### config.mk
export PLATFORM = asap7
export DESIGN_NAME = uart_tx_arbiter_flat
export DESIGN_NICKNAME = d
export VERILOG_FILES = /design/src/rtl/uart_tx_arbiter_if.sv /design/src/rtl/uart_tx_arbiter.sv /design/src/flat_wrapper.sv
export SDC_FILE = /design/constraint.sdc
export NUM_CORES = 1
export LEC_CHECK = 0
export BUFFER_PORTS_ARGS = -buffer_cell BUFx2_ASAP7_75t_R
export CORE_UTILIZATION = 49
export CORNER = TC
export DETAILED_ROUTE_END_ITERATION = 12
export GPL_TIMING_DRIVEN = 0
export PLACE_DENSITY = 0.81
export SLEW_MARGIN = 20
export SYNTH_ARGS = -nofsm -noshare
export SYNTH_HDL_FRONTEND = slang
export SYNTH_SLANG_ARGS = --single-unit
### constraint.sdc
# times in ps, capacitances in fF
create_clock -name i_clock -period 300 [get_ports i_clock]
set_input_delay 15 -clock i_clock [delete_from_list [all_inputs] [get_ports i_clock]]
set_output_delay 15 -clock i_clock [all_outputs]
set_load 2 [all_outputs]
### src/rtl/uart_tx_arbiter_if.sv
// ---------------------------------------------------------------------------
// uart_tx_arbiter_if
// Bundles the producer handshake and the UART_TX control/status signals seen
// by uart_tx_arbiter.
//   req_valid    [NREQ]           per-requester byte valid
//   req_data     [NREQ*SIZEDATA]  requester k byte in [k*SIZEDATA +: SIZEDATA]
//   req_ready    [NREQ]           one-hot accept pulse to the granted requester
//   tx_data_byte [SIZEDATA]       byte presented to UART_TX
//   tx_signal                     start strobe to UART_TX
//   tx_done                       end-of-frame pulse from UART_TX
//   grant_id     [$clog2(NREQ)]   requester currently owning TX
//   busy                          arbiter not idle
//   timeout                       watchdog abort pulse
// Modports: master = producers/UART_TX side, slave = arbiter.
// ---------------------------------------------------------------------------
interface uart_tx_arbiter_if #(
  parameter int NREQ     = 4,
  parameter int SIZEDATA = 8
);
  localparam int GW = $clog2(NREQ);

  logic [NREQ-1:0]          req_valid;
  logic [NREQ*SIZEDATA-1:0] req_data;
  logic [NREQ-1:0]          req_ready;
  logic [SIZEDATA-1:0]      tx_data_byte;
  logic                     tx_signal;
  logic                     tx_done;
  logic [GW-1:0]            grant_id;
  logic                     busy;
  logic                     timeout;

  modport master (
    output req_valid, req_data, tx_done,
    input  req_ready, tx_data_byte, tx_signal, grant_id, busy, timeout
  );

  modport slave (
    input  req_valid, req_data, tx_done,
    output req_ready, tx_data_byte, tx_signal, grant_id, busy, timeout
  );
endinterface

### src/rtl/uart_tx_arbiter.sv
// ---------------------------------------------------------------------------
// uart_tx_arbiter
// Round-robin arbiter sharing one UART_TX serialiser between NREQ byte
// producers. One byte is accepted per valid/ready handshake, the start strobe
// is held for SIG_HOLD clocks, then the arbiter waits for UART_TX's done pulse
// before the next grant.
// Ports:
//   i_clock  system clock
//   i_reset  synchronous, active-high reset
//   bus      uart_tx_arbiter_if.slave (handshake, TX control and status)
// Optional feature: define UART_ARB_TIMEOUT_EN to enable a WAIT watchdog of
// TIMEOUT_CYC clocks; otherwise timeout is tied low and WAIT is unbounded.
// ---------------------------------------------------------------------------
module uart_tx_arbiter #(
  parameter int NREQ        = 4,
  parameter int SIZEDATA    = 8,
  parameter int SIG_HOLD    = 1,
  parameter int TIMEOUT_CYC = 2000000
) (
  input  logic               i_clock,
  input  logic               i_reset,
  uart_tx_arbiter_if.slave   bus
);
  localparam int GW = $clog2(NREQ);
  localparam int HW = (SIG_HOLD > 1) ? $clog2(SIG_HOLD) : 1;
  localparam logic [NREQ-1:0] ONE_HOT0 = {{(NREQ-1){1'b0}}, 1'b1};

  // Elaboration-time parameter range checks
  if (NREQ < 2 || NREQ > 8) begin : g_bad_nreq
    $error("uart_tx_arbiter: NREQ must be 2..8");
  end
  if (SIG_HOLD < 1 || TIMEOUT_CYC < 2) begin : g_bad_timing
    $error("uart_tx_arbiter: SIG_HOLD must be >= 1 and TIMEOUT_CYC >= 2");
  end

  typedef enum logic [1:0] {IDLE = 2'd0, SEND = 2'd1, WAIT = 2'd2} state_t;

  state_t              state_r, state_next;
  logic [GW-1:0]       rr_ptr_r, rr_ptr_next;
  logic [NREQ-1:0]     req_ready_r, req_ready_next;
  logic [SIZEDATA-1:0] data_r, data_next;
  logic                tx_sig_r, tx_sig_next;
  logic [GW-1:0]       grant_r, grant_next;
  logic [HW-1:0]       hold_r, hold_next;
  logic                busy_r;
  logic                found;
  logic [GW-1:0]       sel;
  logic [GW:0]         cand;
  logic [GW-1:0]       ptr_after;

`ifdef UART_ARB_TIMEOUT_EN
  localparam int WW = $clog2(TIMEOUT_CYC);
  logic [WW-1:0]       wd_r, wd_next;
  logic                timeout_r, timeout_next;
`endif

  // Pointer value after a finished or aborted frame, wrapping at NREQ-1
  assign ptr_after = (grant_r == GW'(NREQ - 1)) ? '0 : grant_r + GW'(1);

  // Next-state, round-robin search and next register values
  always_comb begin
    state_next     = state_r;
    rr_ptr_next    = rr_ptr_r;
    req_ready_next = '0;
    data_next      = data_r;
    tx_sig_next    = tx_sig_r;
    grant_next     = grant_r;
    hold_next      = hold_r;
    found          = 1'b0;
    sel            = rr_ptr_r;
    cand           = '0;
`ifdef UART_ARB_TIMEOUT_EN
    wd_next        = wd_r;
    timeout_next   = 1'b0;
`endif

    // First valid requester at or after rr_ptr, modulo NREQ
    for (int i = 0; i < NREQ; i++) begin
      cand = {1'b0, rr_ptr_r} + (GW+1)'(i);
      if (cand >= (GW+1)'(NREQ)) begin
        cand = cand - (GW+1)'(NREQ);
      end else begin
        cand = cand;
      end
      if (!found && bus.req_valid[cand[GW-1:0]]) begin
        found = 1'b1;
        sel   = cand[GW-1:0];
      end else begin
        found = found;
      end
    end

    case (state_r)
      IDLE: begin
        if (found) begin
          req_ready_next = ONE_HOT0 << sel;
          data_next      = bus.req_data[sel*SIZEDATA +: SIZEDATA];
          grant_next     = sel;
          hold_next      = HW'(SIG_HOLD - 1);
          state_next     = SEND;
        end else begin
          state_next = IDLE;
        end
      end
      SEND: begin
        // First SEND clock raises the strobe; hold_r then counts its length
        if (!tx_sig_r) begin
          tx_sig_next = 1'b1;
        end else if (hold_r == '0) begin
          tx_sig_next = 1'b0;
          state_next  = WAIT;
`ifdef UART_ARB_TIMEOUT_EN
          wd_next     = '0;
`endif
        end else begin
          hold_next = hold_r - HW'(1);
        end
      end
      WAIT: begin
        if (bus.tx_done) begin
          rr_ptr_next = ptr_after;
          state_next  = IDLE;
`ifdef UART_ARB_TIMEOUT_EN
        end else if (wd_r == WW'(TIMEOUT_CYC - 1)) begin
          timeout_next = 1'b1;
          rr_ptr_next  = ptr_after;
          state_next   = IDLE;
        end else begin
          wd_next = wd_r + WW'(1);
        end
`else
        end else begin
          state_next = WAIT;
        end
`endif
      end
      default: begin
        state_next = IDLE;
      end
    endcase
  end

  // State and output registers with synchronous reset
  always_ff @(posedge i_clock) begin
    if (i_reset) begin
      state_r     <= IDLE;
      rr_ptr_r    <= '0;
      req_ready_r <= '0;
      data_r      <= '0;
      tx_sig_r    <= 1'b0;
      grant_r     <= '0;
      hold_r      <= '0;
      busy_r      <= 1'b0;
`ifdef UART_ARB_TIMEOUT_EN
      wd_r        <= '0;
      timeout_r   <= 1'b0;
`endif
    end else begin
      state_r     <= state_next;
      rr_ptr_r    <= rr_ptr_next;
      req_ready_r <= req_ready_next;
      data_r      <= data_next;
      tx_sig_r    <= tx_sig_next;
      grant_r     <= grant_next;
      hold_r      <= hold_next;
      busy_r      <= (state_next != IDLE);
`ifdef UART_ARB_TIMEOUT_EN
      wd_r        <= wd_next;
      timeout_r   <= timeout_next;
`endif
    end
  end

  assign bus.req_ready    = req_ready_r;
  assign bus.tx_data_byte = data_r;
  assign bus.tx_signal    = tx_sig_r;
  assign bus.grant_id     = grant_r;
  assign bus.busy         = busy_r;
`ifdef UART_ARB_TIMEOUT_EN
  assign bus.timeout      = timeout_r;
`else
  assign bus.timeout      = 1'b0;
`endif
endmodule
### src/flat_wrapper.sv
// flat-port wrapper written by rule: the top's interface ports become plain ports
module uart_tx_arbiter_flat 
#(
  parameter int NREQ        = 4,
  parameter int SIZEDATA    = 8,
  parameter int SIG_HOLD    = 1,
  parameter int TIMEOUT_CYC = 2000000
)
  (i_clock, i_reset, bus_req_valid, bus_req_data, bus_tx_done, bus_req_ready, bus_tx_data_byte, bus_tx_signal, bus_grant_id, bus_busy, bus_timeout);
  uart_tx_arbiter_if #(.NREQ(NREQ), .SIZEDATA(SIZEDATA)) bus_i ();
  input  logic i_clock;
  input  logic i_reset;
  input wire logic [$bits(bus_i.req_valid)-1:0] bus_req_valid;
  input wire logic [$bits(bus_i.req_data)-1:0] bus_req_data;
  input wire logic [$bits(bus_i.tx_done)-1:0] bus_tx_done;
  output wire logic [$bits(bus_i.req_ready)-1:0] bus_req_ready;
  output wire logic [$bits(bus_i.tx_data_byte)-1:0] bus_tx_data_byte;
  output wire logic [$bits(bus_i.tx_signal)-1:0] bus_tx_signal;
  output wire logic [$bits(bus_i.grant_id)-1:0] bus_grant_id;
  output wire logic [$bits(bus_i.busy)-1:0] bus_busy;
  output wire logic [$bits(bus_i.timeout)-1:0] bus_timeout;
  assign bus_i.req_valid = bus_req_valid;
  assign bus_i.req_data = bus_req_data;
  assign bus_i.tx_done = bus_tx_done;
  assign bus_req_ready = bus_i.req_ready;
  assign bus_tx_data_byte = bus_i.tx_data_byte;
  assign bus_tx_signal = bus_i.tx_signal;
  assign bus_grant_id = bus_i.grant_id;
  assign bus_busy = bus_i.busy;
  assign bus_timeout = bus_i.timeout;
  uart_tx_arbiter #(.NREQ(NREQ), .SIZEDATA(SIZEDATA), .SIG_HOLD(SIG_HOLD), .TIMEOUT_CYC(TIMEOUT_CYC)) u_core (.i_clock(i_clock), .i_reset(i_reset), .bus(bus_i));
endmodule
# Yosys cells after proc, flatten, opt, wreduce, memory -nomap -nowiden
# Cells that the tools add are included.
[totals]
reg_bits = 21
input_bits = 39
word_cells = 79
[op_classes]
add_sub_neg = 9
n_lt_le_gt_ge = 8
n_eq_ne = 5
shift = 2
n_mux = 32
bitwise = 2
n_reduce_logical = 13
[op_table]
columns = ["operator", "n"]
rows = [
  ["32-bit by 6-bit indexed part select with 8-bit output", 1],
  ["2-bit two-way mux", 12],
  ["1-bit two-way mux", 14],
  ["2-bit by 3-bit less-than comparator with 1-bit output, second input constant", 4],
  ["3-bit >= comparator, second input constant", 3],
  ["1-bit binary-select mux with 2-bit select", 4],
  ["2-bit by 1-bit subtractor with 2-bit output, second input constant", 4],
  ["2-bit by 2-bit adder with 3-bit output, second input constant", 2],
  ["2-bit case mux with 3 select lines", 1],
  ["2-bit == test, second input constant", 2],
  ["2-bit by 1-bit inequality test with 1-bit output, second input constant", 2],
  ["2-bit AND reduction", 2],
  ["2-bit nonzero test", 2],
  ["1-bit by 2-bit << shifter with 4-bit output, first input constant", 1],
  ["2-bit by 1-bit adder with 3-bit output, second input constant", 1],
  ["2-bit by 3-bit >= comparator with 1-bit output, second input constant", 1],
  ["1-bit logical AND", 3],
  ["1-bit zero test", 3],
  ["3-bit AND reduction", 1],
  ["3-bit OR reduction", 1],
  ["2-bit by 1-bit adder with 2-bit output, second input constant", 1],
  ["2-bit by 1-bit == test with 1-bit output, second input constant", 1],
  ["2-bit zero test", 1],
  ["1-bit inverter", 2],
  ["2 further kinds", 2],
]

# Depth between registers and ports, before layout
# Gate-level depths: netlist of run 1.
[logic_depth]
ltp_word = 17
ltp_mapped = 8
ltp_nobuf = 5

# Worst setup path after synthesis of run 1
# OpenSTA, ideal clock, no wires.
[synth_timing]
kind = "flip-flop to flip-flop"
from = "register u_core.rr_ptr_r[0]"
to = "register u_core.data_r[1], in the netlist u_core.bus.tx_data_byte[1]"
t_arrival_ps = 245.6
t_required_ps = 279.9
setup_slack_ps = 34.4
path_stages_with_launch = 9
period_less_slack_ps = 265.6
path_cell_list = "DFFHQNx1 -> BUFx6f -> NAND2x1 -> OA211x2 -> BUFx6f -> OAI21x1 -> BUFx6f -> AO21x1 -> AO222x2"
[synth_via]
elab_chain_cells = 15
elab_cells_between_ends = 39
cone_classes = "7 x add/sub; 4 x order compare; 1 x shift; 20 x mux; 7 x reduce/logical"
[synth_lines]
columns = ["element", "line_no", "rtl"]
rows = [
  ["start: declaration", "uart_tx_arbiter.sv:39", "logic [GW-1:0] rr_ptr_r, rr_ptr_next;"],
  ["start signal: assignment", "uart_tx_arbiter.sv:160", "rr_ptr_r <= rr_ptr_next;"],
  ["branches (longest 15 deep; another with 2-bit by 1-bit adder with 3-bit output)", "n/a", ""],
  ["end signal: assignment", "uart_tx_arbiter.sv:162", "data_r <= data_next;"],
  ["end: declaration", "uart_tx_arbiter.sv:41", "logic [SIZEDATA-1:0] data_r, data_next;"],
]
# Several ways; the timed one is not identified. The select of a mux whose other input is x is not followed.
# A chain may end at the register's enable or synchronous reset.

# Worst setup path after layout of run 1
[layout_timing]
from = "register u_core.rr_ptr_r[0]"
to = "register u_core.data_r[4], in the netlist u_core.bus.tx_data_byte[4]"
# Same word-level chain as after synthesis.

==> results.md, run 1 <==
- Outcome: finished clean
- Yosys top cell by area: DFFHQNx1
- Detail-routed via count per cell: between 5 and 6
- Yosys top cell area share: approximately a third
- Worst Setup End Kind: flop
- Post-synthesis cell type count: 25
- Crit path max fanout: 10
- Critical Path Start: u_core.rr_ptr_r[0]$_SDFFE_PP0P_
- Die ar.: 62.0 um^2
- Reg-to-reg slack, setup: around 16 ps
- Hold Path Origin: bus_tx_done
- First-pass GRT wire length: between 500 and 600 um
- Clock sinks: 20
- Relative slew slack: between 70% and 80%
- Critical path, cell by cell: BUFx6f > AOI221x1 > OAI21x1 > BUFx6f > AO21x1 > AO222x2
- Req. time, crit path: 334 ps
- Final setup TNS: 0 ps
- RSZ-0062 raised after global routing: no
- Register area share after synthesis: 34.5%
- Worst hold slack: 9.27 ps
- Vias in the first global route: 1456
- Clock latency on the worst-skew pair: around 45 ps
- Finished Core Util: between 60% and 70%
- Grt total ovfl: 0
- Final WL: approximately 350 um
- Total CTS buffers: 3
- Prevailing post-synth register cell: DFFHQNx1
- RR Startpoint: u_core.rr_ptr_r[0]$_SDFFE_PP0P_
- Vias: 1397
- Synth area leaders: DFFHQNx1, OA211x2, AO21x1, AO222x2, INVx1
- Post-Layout Inst Area: 22.4 um^2
- Pwr dens: approximately 8500 nW/um^2
- Top cells by count, synth: INVx1, AO21x1, DFFHQNx1, OA211x2, AO222x2
- GR M4 Demand/Resource: between 3 and 4%
- Placed inst area: 22.0 um^2
- Most frequent CP cell: BUFx6f
- CP Launch Type: flop
- GRT Total Usage: under 10%
- # IOs: 56
- Synth Net Count: around 170
- Slowest library cell on the worst path: OAI21x1
- TritonCTS clock tree: done
- Clock skew: 4.23 ps
- M2 Usage GRT: around 15%
- P&R area growth vs syn: 32.7%
- Max-slew violations: 0
- Setup WS post-layout: between 15 and 20 ps
- # DRC: 0
- Final-report hold violation count: 0
- Yosys warns: 1
- Starting density of the core: 51.1%
- Die Span X: slightly below 8 um
- Final Critical Period: 284 ps
- CTS clk-pin slew, worst paths: about 32 ps
- CTS Buffer Depth: 2
- Worst hold path type: input pin to flop
- Max-cap violations: 0
- M3 usage: between 10% and 20%
- Fin crit share: 94.6%
- Chip height: roughly 8 um
- Post-layout net count: ~230
- Worst EP arrival: around 320 ps
- Root Driver: BUFx2
- Peak VDD IR: around 5.3 mV
- Inserted Diodes: 0
- Detailed Route Iter0 Violations: 30
- Syn Inst Count: between 100 and 150
- Count leader, synth: INVx1
- Achievable Freq: between 3 and 4 GHz
- Lkg Pwr: between 0.015 and 0.02 uW
- Synth Area per Inst: between 0.1 and 0.15 um^2
- H-tree level count: 1
- Seq cells post-synth: 20
- Setup Crit Path Kind: flop to flop
- Post-synth design cell area: ~17 um^2
- Core ar.: approximately 33 um^2
- Largest net degree at the start of global routing: 11
- Fraction of registers with async set/reset: 0%
- Post-CTS sizing: 0
- Slowest stage delay, CP: slightly above 60 ps
- Least-Margin Pin Slew: approximately 83 ps
- HPWL after detailed placement: a little over 300 um
- Share of cells above drive strength 1: between 50% and 60%
- IO buf count: 53
- # setup viols final: 0
- Row cnt: 21
- Drt pass-1 iters: 4
- WL/cell: around 1.5 um
- GRT Max-Usage Layer: M2
- DRT antenna net count: 0
- Final Wtd Congestion: roughly 0.51
- Pre-CTS setup slack: around 18 ps
## worst paths after layout
kind	endpoint	cells after the start
worst max-delay path	u_core.bus.tx_data_byte[4]$_SDFFE_PP0P_	6
worst min-delay path	u_core.state_r[1]$_SDFF_PP0_	4
worst max register to register	u_core.bus.tx_data_byte[4]$_SDFFE_PP0P_	6
worst min register to register	u_core.bus.tx_data_byte[0]$_SDFFE_PP0P_	2
## registers in the layout (all words and copies together), names as in the netlist
register / flops
u_core.bus.tx_data_byte: 8
u_core.bus.req_ready: 4
u_core.bus.grant_id: 2
u_core.rr_ptr_r: 2
u_core.state_r: 2
u_core.bus.busy: 1
u_core.bus.tx_signal: 1
## cell type report
cell class,count,area [um^2]
tie cells,1,0.0437
inverters,24,1.06
plain buffers,9,1.12
fillers,185,10.6
multi-input cells,80,8.84
repair buffers,56,4.08
clock buffers,3,0.219
well taps,42,1.22
flip-flops and latches,20,5.83
## power by group
part / switching, uW / total [uW] / leakage (uW) / internal [uW]
Combinational: 29.1 / 65.4 / 0.0153 / 36.3
Clock: 21.8 / 32.3 / 0.000205 / 10.5
Sequential: 3.17 / 93.0 / 0.00448 / 89.8
Total: 54.1 / 191 / 0.0200 / 137
## cells by family (layout without fill, tap and decap cells)
logic type	count (synthesis)	in the layout	share of synthesized area (%)
compound gates	55	55	38.3
xor+xnor	1	1	0.949
buf+inv	33	92	12.9
flops	20	20	34.5
other cells	1	1	0.259
simple gates	24	24	13.0
## layout by cell type, fill, tap and decap left out
cell type   n
NOR3x1      1
BUFx2      60
AO211x2     1
OR2x2       2
TIELOx1     1
OAI21x1     1
AND3x1      5
BUFx3       2
AND2x2      6
BUFx6f      6
DFFHQNx1   20
OR3x1       4
OR3x2       1
NAND2x1     4
AOI221x1    1
AO221x1     1
AOI21x1     3
OA211x2    19
AO21x1     20
INVx2       1
INVx1      23
AO222x2     7
AO32x1      2
OR4x1       1
XOR2x2      1
## through the flow
| step | power [uW] | cells |
|---|---|---|
| 2_1_floorplan | 141 | 134 |
| 3_3_place_gp | 161 | 229 |
| 3_5_place_dp | 162 | 229 |
| 4_1_cts | 192 | 235 |
| 5_1_grt | 197 | 235 |
| 6_report | 191 | 235 |
## worst max-delay path, delay by kind of cell, from the launching register on
| family | cells | cell delay [ps] |
|---|---|---|
| compound gates | 4 | 152 |
| flops | 1 | 60 |
| buf+inv | 2 | 59 |
## timing repair
item,in CTS,in global routing
setup buffers,0,0
hold buffers,3,0
endpoints found under the hold margin,2,0
## per-layer routing
layer | vias to the layer above | routed length, um
M1 | 602 | -
M2 | 674 | 118
M3 | 86 | 156
M4 | 35 | 42
M5 | 0 | 35
M6 | 0 | 0
M7 | - | 0
Note: power is estimated with default switching activity, not from simulation.
==> run 2: changes to the inputs <==
Settings changed: ABC_CLOCK_PERIOD_IN_PS from default to 300, PLACE_DENSITY 0.81 to 0.93.
==> run 2 against run 1 <==
Largest cell class unchanged. Critical path depth unchanged. Hold slack worse by 3.0 ps. Total power rose by 4.3%. Worst setup slack got worse by 4.7 ps. Clock-buffer cell count increased by 1. Fmax shrank 1.6%. Via count increased by 3.9%. Die area unchanged. Register-to-register slack worse by 5 ps. Critical path type unchanged.
==> results.md, run 2 (synthesized netlist as in run 1, its figures left out) <==
- Total CTS buffers: 3 (unchanged)
- M2 Usage GRT: 14.1% (was 14.9%)
- FF-to-FF path depth: 6 (unchanged)
- RR Startpoint: u_core.rr_ptr_r[0]$_SDFFE_PP0P_ (unchanged)
- Lkg Pwr: 0.0201 uW (was 0.0200 uW)
- WP buf/inv: 2 (unchanged)
- Fillers: 181 (was 185)
- Delay-heaviest family, CP: compound AO/OA/AOI/OAI gates (unchanged)
- Starting density of the core: 51.1% (unchanged)
- Outcome: finished clean (unchanged)
- Achievable Freq: 3.47 GHz (was 3.52 GHz)
- Reg2reg end: u_core.bus.tx_data_byte[7]$_SDFFE_PP0P_ (was u_core.bus.tx_data_byte[4]$_SDFFE_PP0P_)
- Fin crit share: 96.2% (was 94.6%)
- Hold path cells: 4 (unchanged)
- CTS clk-pin slew, worst paths: 35 ps (was 32 ps)
- Share of cells above drive strength 1: 55.2% (was 54.9%)
- RSZ-0062 raised after global routing: no (unchanged)
- Max-slew violations: 0 (unchanged)
- HPWL after detailed placement: 311 um (was 305 um)
- Detail-routed via count per cell: 6.15 (was 5.94)
- Critical path, cell by cell: BUFx6f > AOI221x1 > OAI21x1 > BUFx6f > AO21x1 > AO222x2 (unchanged)
- Peak VDD IR: 6.52 mV (was 5.32 mV)
- WL/cell: 1.56 um (was 1.50 um)
- Worst Setup End Kind: flop (unchanged)
- Final-report hold violation count: 0 (unchanged)
- Req. time, crit path: 334 ps (about the same)
- Final WL: 368 um (was 352 um)
- Detailed Route Iter0 Violations: 28 (was 30)
- Worst EP arrival: 322 ps (was 318 ps)
- Clock latency on the worst-skew pair: 47 ps (was 45 ps)
- GRT Total Usage: 7.69% (was 7.44%)
- CTS Buffer Depth: 2 (unchanged)
- Hold Path Origin: bus_tx_done (unchanged)
- FF/Latch Area: 5.83 um^2 (unchanged)
- # IOs: 56 (unchanged)
- Commonest non-fill, non-tap cells in the layout: BUFx2, INVx1, AO21x1, DFFHQNx1, OA211x2 (unchanged)
- Max reg flops: 8 (unchanged)
- H-tree level count: 1 (unchanged)
- Pwr dens: 8820 nW/um^2 (was 8510 nW/um^2)
- Chip height: 7.87 um (unchanged)
- Largest net degree at the start of global routing: 12 (was 11)
- Reg-to-reg slack, setup: 11 ps (was 16 ps)
- Max-cap violations: 0 (unchanged)
- Vias in the first global route: 1444 (was 1456)
- # setup viols final: 0 (unchanged)
- GRT Max-Usage Layer: M3 (was M2)
- Crit path max fanout: 10 (unchanged)
- Setup Crit Path Kind: flop to flop (unchanged)
- TritonCTS clock tree: done (unchanged)
- Clock skew: 5.49 ps (was 4.23 ps)
- # DRC: 0 (unchanged)
- Die ar.: 62.0 um^2 (unchanged)
- Root Driver: BUFx2 (unchanged)
- Least-Margin Pin Slew: 83.8 ps (was 82.7 ps)
- Slowest stage delay, CP: 62 ps (was 61 ps)
- Drt pass-1 iters: 4 (unchanged)
- Grt total ovfl: 0 (unchanged)
- Core ar.: 33.1 um^2 (unchanged)
- CP Launch Type: flop (unchanged)
- Inserted Diodes: 0 (unchanged)
- Post-layout net count: 234 (unchanged)
- Multi-input gate area: 8.84 um^2 (unchanged)
- GR M4 Demand/Resource: 3.19% (was 3.26%)
- Relative slew slack: 73.8% (was 74.1%)
- Post-CTS sizing: 0 (unchanged)
- Worst hold path type: input pin to flop (unchanged)
- Most frequent CP cell: BUFx6f (unchanged)
- Hold buffer count at cts: 3 (unchanged)
- M3 usage: 15.6% (was 14.1%)
- WHS Endpoint: u_core.state_r[1]$_SDFF_PP0_ (unchanged)
- Clock sinks: 20 (unchanged)
- Commonest non-fill, non-tap cell in the layout: BUFx2 (unchanged)
- Setup repair bufs after CTS: 0 (unchanged)
- Worst hold slack: 6.25 ps (was 9.27 ps)
- First-pass GRT wire length: 595 um (was 586 um)
- Row cnt: 21 (unchanged)
- Final Wtd Congestion: 0.502 (was 0.507)
- DRT antenna net count: 0 (unchanged)
- Final Critical Period: 289 ps (was 284 ps)
- Die Span X: 7.87 um (unchanged)
- Vias: 1451 (was 1397)
- IO buf count: 53 (unchanged)
- Slowest library cell on the worst path: OAI21x1 (unchanged)
- P&R area growth vs syn: 33.4% (was 32.7%)
- Final setup TNS: 0 ps (unchanged)
==> run 2: cell types whose count changed in the layout (fill, tap and decap cells not counted), sizes merged <==
cell  before  now
BUF       68   69
==> run 2: worst min-delay path: cells and delay by family <==
| family | cells | cell delay [ps] |
|---|---|---|
| buffers and inverters | 2 | 32 |
| and+or+nand+nor | 1 | 16 |
| AOI/OAI and AO/OA | 1 | 10 |
==> run 2: layout make-up <==
class | count | share of cell area (%)
clock buffer | 4 | 1.49
buffer | 9 | 4.98
inverter | 24 | 4.72
timing repair buffer | 56 | 18.1
tie | 1 | 0.194
tap | 42 | 5.43
multi-input combinational | 80 | 39.2
sequential | 20 | 25.9
==> run 2: per-stage QoR <==
| stage | util [%] | instance area (um^2) | std cells | worst slack [ps] | power (uW) |
|---|---|---|---|---|---|
| after global placement | 66.5 | 22.0 | 229 | 22.2 | 160 |
| after detailed placement | 66.5 | 22.0 | 229 | 19.2 | 162 |
| after CTS | 68.2 | 22.5 | 236 | 11.7 | 199 |
| after floorplan | - | 16.9 | 134 | 34.4 | 141 |
| after global routing | 68.2 | 22.5 | 236 | 1.38 | 204 |
| final | 68.2 | 22.5 | 236 | 11.4 | 199 |
==> run 2: worst max path at each step <==
stage / start / end / slack (ps) / cells past startpoint
2_1_floorplan: u_core.rr_ptr_r[0]$_SDFFE_PP0P_ / u_core.bus.tx_data_byte[1]$_SDFFE_PP0P_ / 34 / 8
3_3_place_gp: u_core.rr_ptr_r[0]$_SDFFE_PP0P_ / u_core.bus.tx_data_byte[3]$_SDFFE_PP0P_ / 22 / 6
3_5_place_dp: u_core.rr_ptr_r[0]$_SDFFE_PP0P_ / u_core.bus.tx_data_byte[3]$_SDFFE_PP0P_ / 19 / 6
4_1_cts: u_core.rr_ptr_r[0]$_SDFFE_PP0P_ / u_core.bus.tx_data_byte[7]$_SDFFE_PP0P_ / 12 / 6
5_1_grt: u_core.rr_ptr_r[0]$_SDFFE_PP0P_ / u_core.bus.tx_data_byte[7]$_SDFFE_PP0P_ / 1 / 6
6_report: u_core.rr_ptr_r[0]$_SDFFE_PP0P_ / u_core.bus.tx_data_byte[7]$_SDFFE_PP0P_ / 11 / 6
==> run 2: routing by layer <==
metal / up-vias / wire length, um
M1: 603 / -
M2: 703 / 117
M3: 107 / 170
M4: 38 / 43
M5: 0 / 37
M6: 0 / 0
M7: - / 0
==> run 2: power breakdown <==
part / leakage (uW) / switching [uW] / internal [uW]
Clock: 0.000341 / 23.5 / 16.4
Combinational: 0.0153 / 29.6 / 36.3
Sequential: 0.00448 / 3.28 / 89.8
==> run 3: changes to the inputs <==
Settings changed: MAX_ROUTING_LAYER from default to M5.
==> run 3 against run 2 <==
Worst setup slack better by 0.95 ps. Die area stayed put. Hold slack better by 0.83 ps. Utilization stayed put. Combinational power hardly changed. Non-clock buffer count stayed put. Largest power group unchanged. Highest routed layer unchanged.
==> results.md, run 3 (synthesized netlist as in run 1, its figures left out) <==
- CP Launch Type: flop (unchanged)
- Largest net degree at the start of global routing: 12 (unchanged)
- Commonest non-fill, non-tap cell in the layout: BUFx2 (unchanged)
- IO buf count: 53 (unchanged)
- Core ar.: 33.1 um^2 (unchanged)
- Starting density of the core: 51.1% (unchanged)
- Critical Path Start: u_core.rr_ptr_r[0]$_SDFFE_PP0P_ (unchanged)
- Reg-to-reg slack, setup: 12 ps (was 11 ps)
- Root Driver: BUFx2 (unchanged)
- Final Wtd Congestion: 0.548 (was 0.502)
- TritonCTS clock tree: done (unchanged)
- HPWL after detailed placement: 311 um (unchanged)
- Share of cells above drive strength 1: 55.2% (unchanged)
- Reg2reg end: u_core.bus.tx_data_byte[7]$_SDFFE_PP0P_ (unchanged)
- Worst Setup End Kind: flop (unchanged)
- Least-Margin Pin Slew: 82.9 ps (was 83.8 ps)
- Lkg Pwr: 0.0201 uW (unchanged)
- Req. time, crit path: 334 ps (about the same)
- GRT Total Usage: 10.1% (was 7.69%)
- Relative slew slack: 74.1% (was 73.8%)
- Clock latency on the worst-skew pair: 47 ps (about the same)
- Max-slew violations: 0 (unchanged)
- Total CTS buffers: 3 (unchanged)
- Max-cap violations: 0 (unchanged)
- Worst hold slack: 7.08 ps (was 6.25 ps)
- RR Startpoint: u_core.rr_ptr_r[0]$_SDFFE_PP0P_ (unchanged)
- Vias in the first global route: 1445 (was 1444)
- Hold path cells: 4 (unchanged)
- First-pass GRT wire length: 595 um (unchanged)
- H-tree level count: 1 (unchanged)
- Final-report hold violation count: 0 (unchanged)
- Vias: 1448 (was 1451)
- Outcome: finished clean (unchanged)
- Row cnt: 21 (unchanged)
- # setup viols final: 0 (unchanged)
- Peak VDD IR: 6.54 mV (was 6.52 mV)
- Pwr dens: 8810 nW/um^2 (was 8820 nW/um^2)
- # DRC: 0 (unchanged)
- P&R area growth vs syn: 33.4% (unchanged)
- Fillers: 181 (unchanged)
- Setup repair bufs after CTS: 0 (unchanged)
- RSZ-0062 raised after global routing: no (unchanged)
- Worst hold path type: input pin to flop (unchanged)
- Drt pass-1 iters: 4 (unchanged)
- Final Critical Period: 288 ps (was 289 ps)
- Grt total ovfl: 0 (unchanged)
- Detail-routed via count per cell: 6.14 (was 6.15)
- DRT antenna net count: 0 (unchanged)
- Final WL: 369 um (was 368 um)
- Commonest non-fill, non-tap cells in the layout: BUFx2, INVx1, AO21x1, DFFHQNx1, OA211x2 (unchanged)
- CP Capture Point: u_core.bus.tx_data_byte[7]$_SDFFE_PP0P_ (unchanged)
- CTS clk-pin slew, worst paths: 34 ps (was 35 ps)
- Fin crit share: 95.9% (was 96.2%)
- Clock sinks: 20 (unchanged)
- # IOs: 56 (unchanged)
- Setup Crit Path Kind: flop to flop (unchanged)
- WL/cell: 1.56 um (about the same)
- Achievable Freq: 3.48 GHz (was 3.47 GHz)
- Crit path max fanout: 10 (unchanged)
- Chip height: 7.87 um (unchanged)
- Detailed Route Iter0 Violations: 53 (was 28)
- Post-CTS sizing: 0 (unchanged)
- Die Span X: 7.87 um (unchanged)
- Clock skew: 4.73 ps (was 5.49 ps)
- Max reg flops: 8 (unchanged)
- Post-layout net count: 234 (unchanged)
- CTS Buffer Depth: 2 (unchanged)
- Worst EP arrival: 322 ps (about the same)
- Die ar.: 62.0 um^2 (unchanged)
- Inserted Diodes: 0 (unchanged)
- Final setup TNS: 0 ps (unchanged)
- FF-to-FF path depth: 6 (unchanged)
-- run 3: worst max-delay path, stage by stage, from the launching register on --
cell	delay (ps)
DFFHQNx1	61
BUFx6f	24
AOI221x1	45
OAI21x1	61
BUFx6f	35
AO21x1	22
AO222x2	25
-- run 3: worst min path at each step --
stage                            from                            to  slack (ps)
final                     bus_tx_done  u_core.state_r[1]$_SDFF_PP0_           7
after global routing      bus_tx_done  u_core.state_r[1]$_SDFF_PP0_           6
after CTS                 bus_tx_done  u_core.state_r[1]$_SDFF_PP0_           7
after detailed placement      i_reset  u_core.state_r[1]$_SDFF_PP0_          32
after global placement        i_reset  u_core.state_r[1]$_SDFF_PP0_          32
after floorplan               i_reset  u_core.state_r[1]$_SDFF_PP0_          11
-- run 3: per-stage QoR --
stage	power, uW	area, um^2	setup WS, ps	instances	utilization (%)
6_report	199	22.5	12.4	236	68.2
5_1_grt	204	22.5	1.39	236	68.2
4_1_cts	199	22.5	11.6	236	68.2
3_5_place_dp	162	22.0	19.1	229	66.5
3_3_place_gp	160	22.0	22.2	229	66.5
2_1_floorplan	141	16.9	34.4	134	-
-- run 3: cell type report --
type	instances	area, um^2	share of cell area (%)
Multi-Input combinational cell	80	8.84	39.2
Sequential cell	20	5.83	25.9
Timing Repair Buffer	56	4.08	18.1
Tap cell	42	1.22	5.43
Buffer	9	1.12	4.98
Inverter	24	1.06	4.72
Clock buffer	4	0.335	1.49
Tie cell	1	0.0437	0.194
-- run 3: report_power, final --
part	leakage (uW)	internal (uW)	switching, uW	total, uW
Combinational	0.0153	36.3	29.6	65.9
Sequential	0.00448	89.8	3.28	93.1
Clock	0.000341	16.4	23.3	39.7
-- run 3: repair_timing --
item	4_1_cts	5_1_grt
hold endpoints to repair	3	0
hold buffers	3	0
endpoints found under the setup margin	0	0
-- run 3: routing by layer --
metal	GRT usage [%]	part of all wire [%]	wire length [um]
M7	-	0	0
M6	-	0	0
M5	5.48	11	42
M4	2.36	9.5	35
M3	15.4	45	166
M2	14.7	34	124
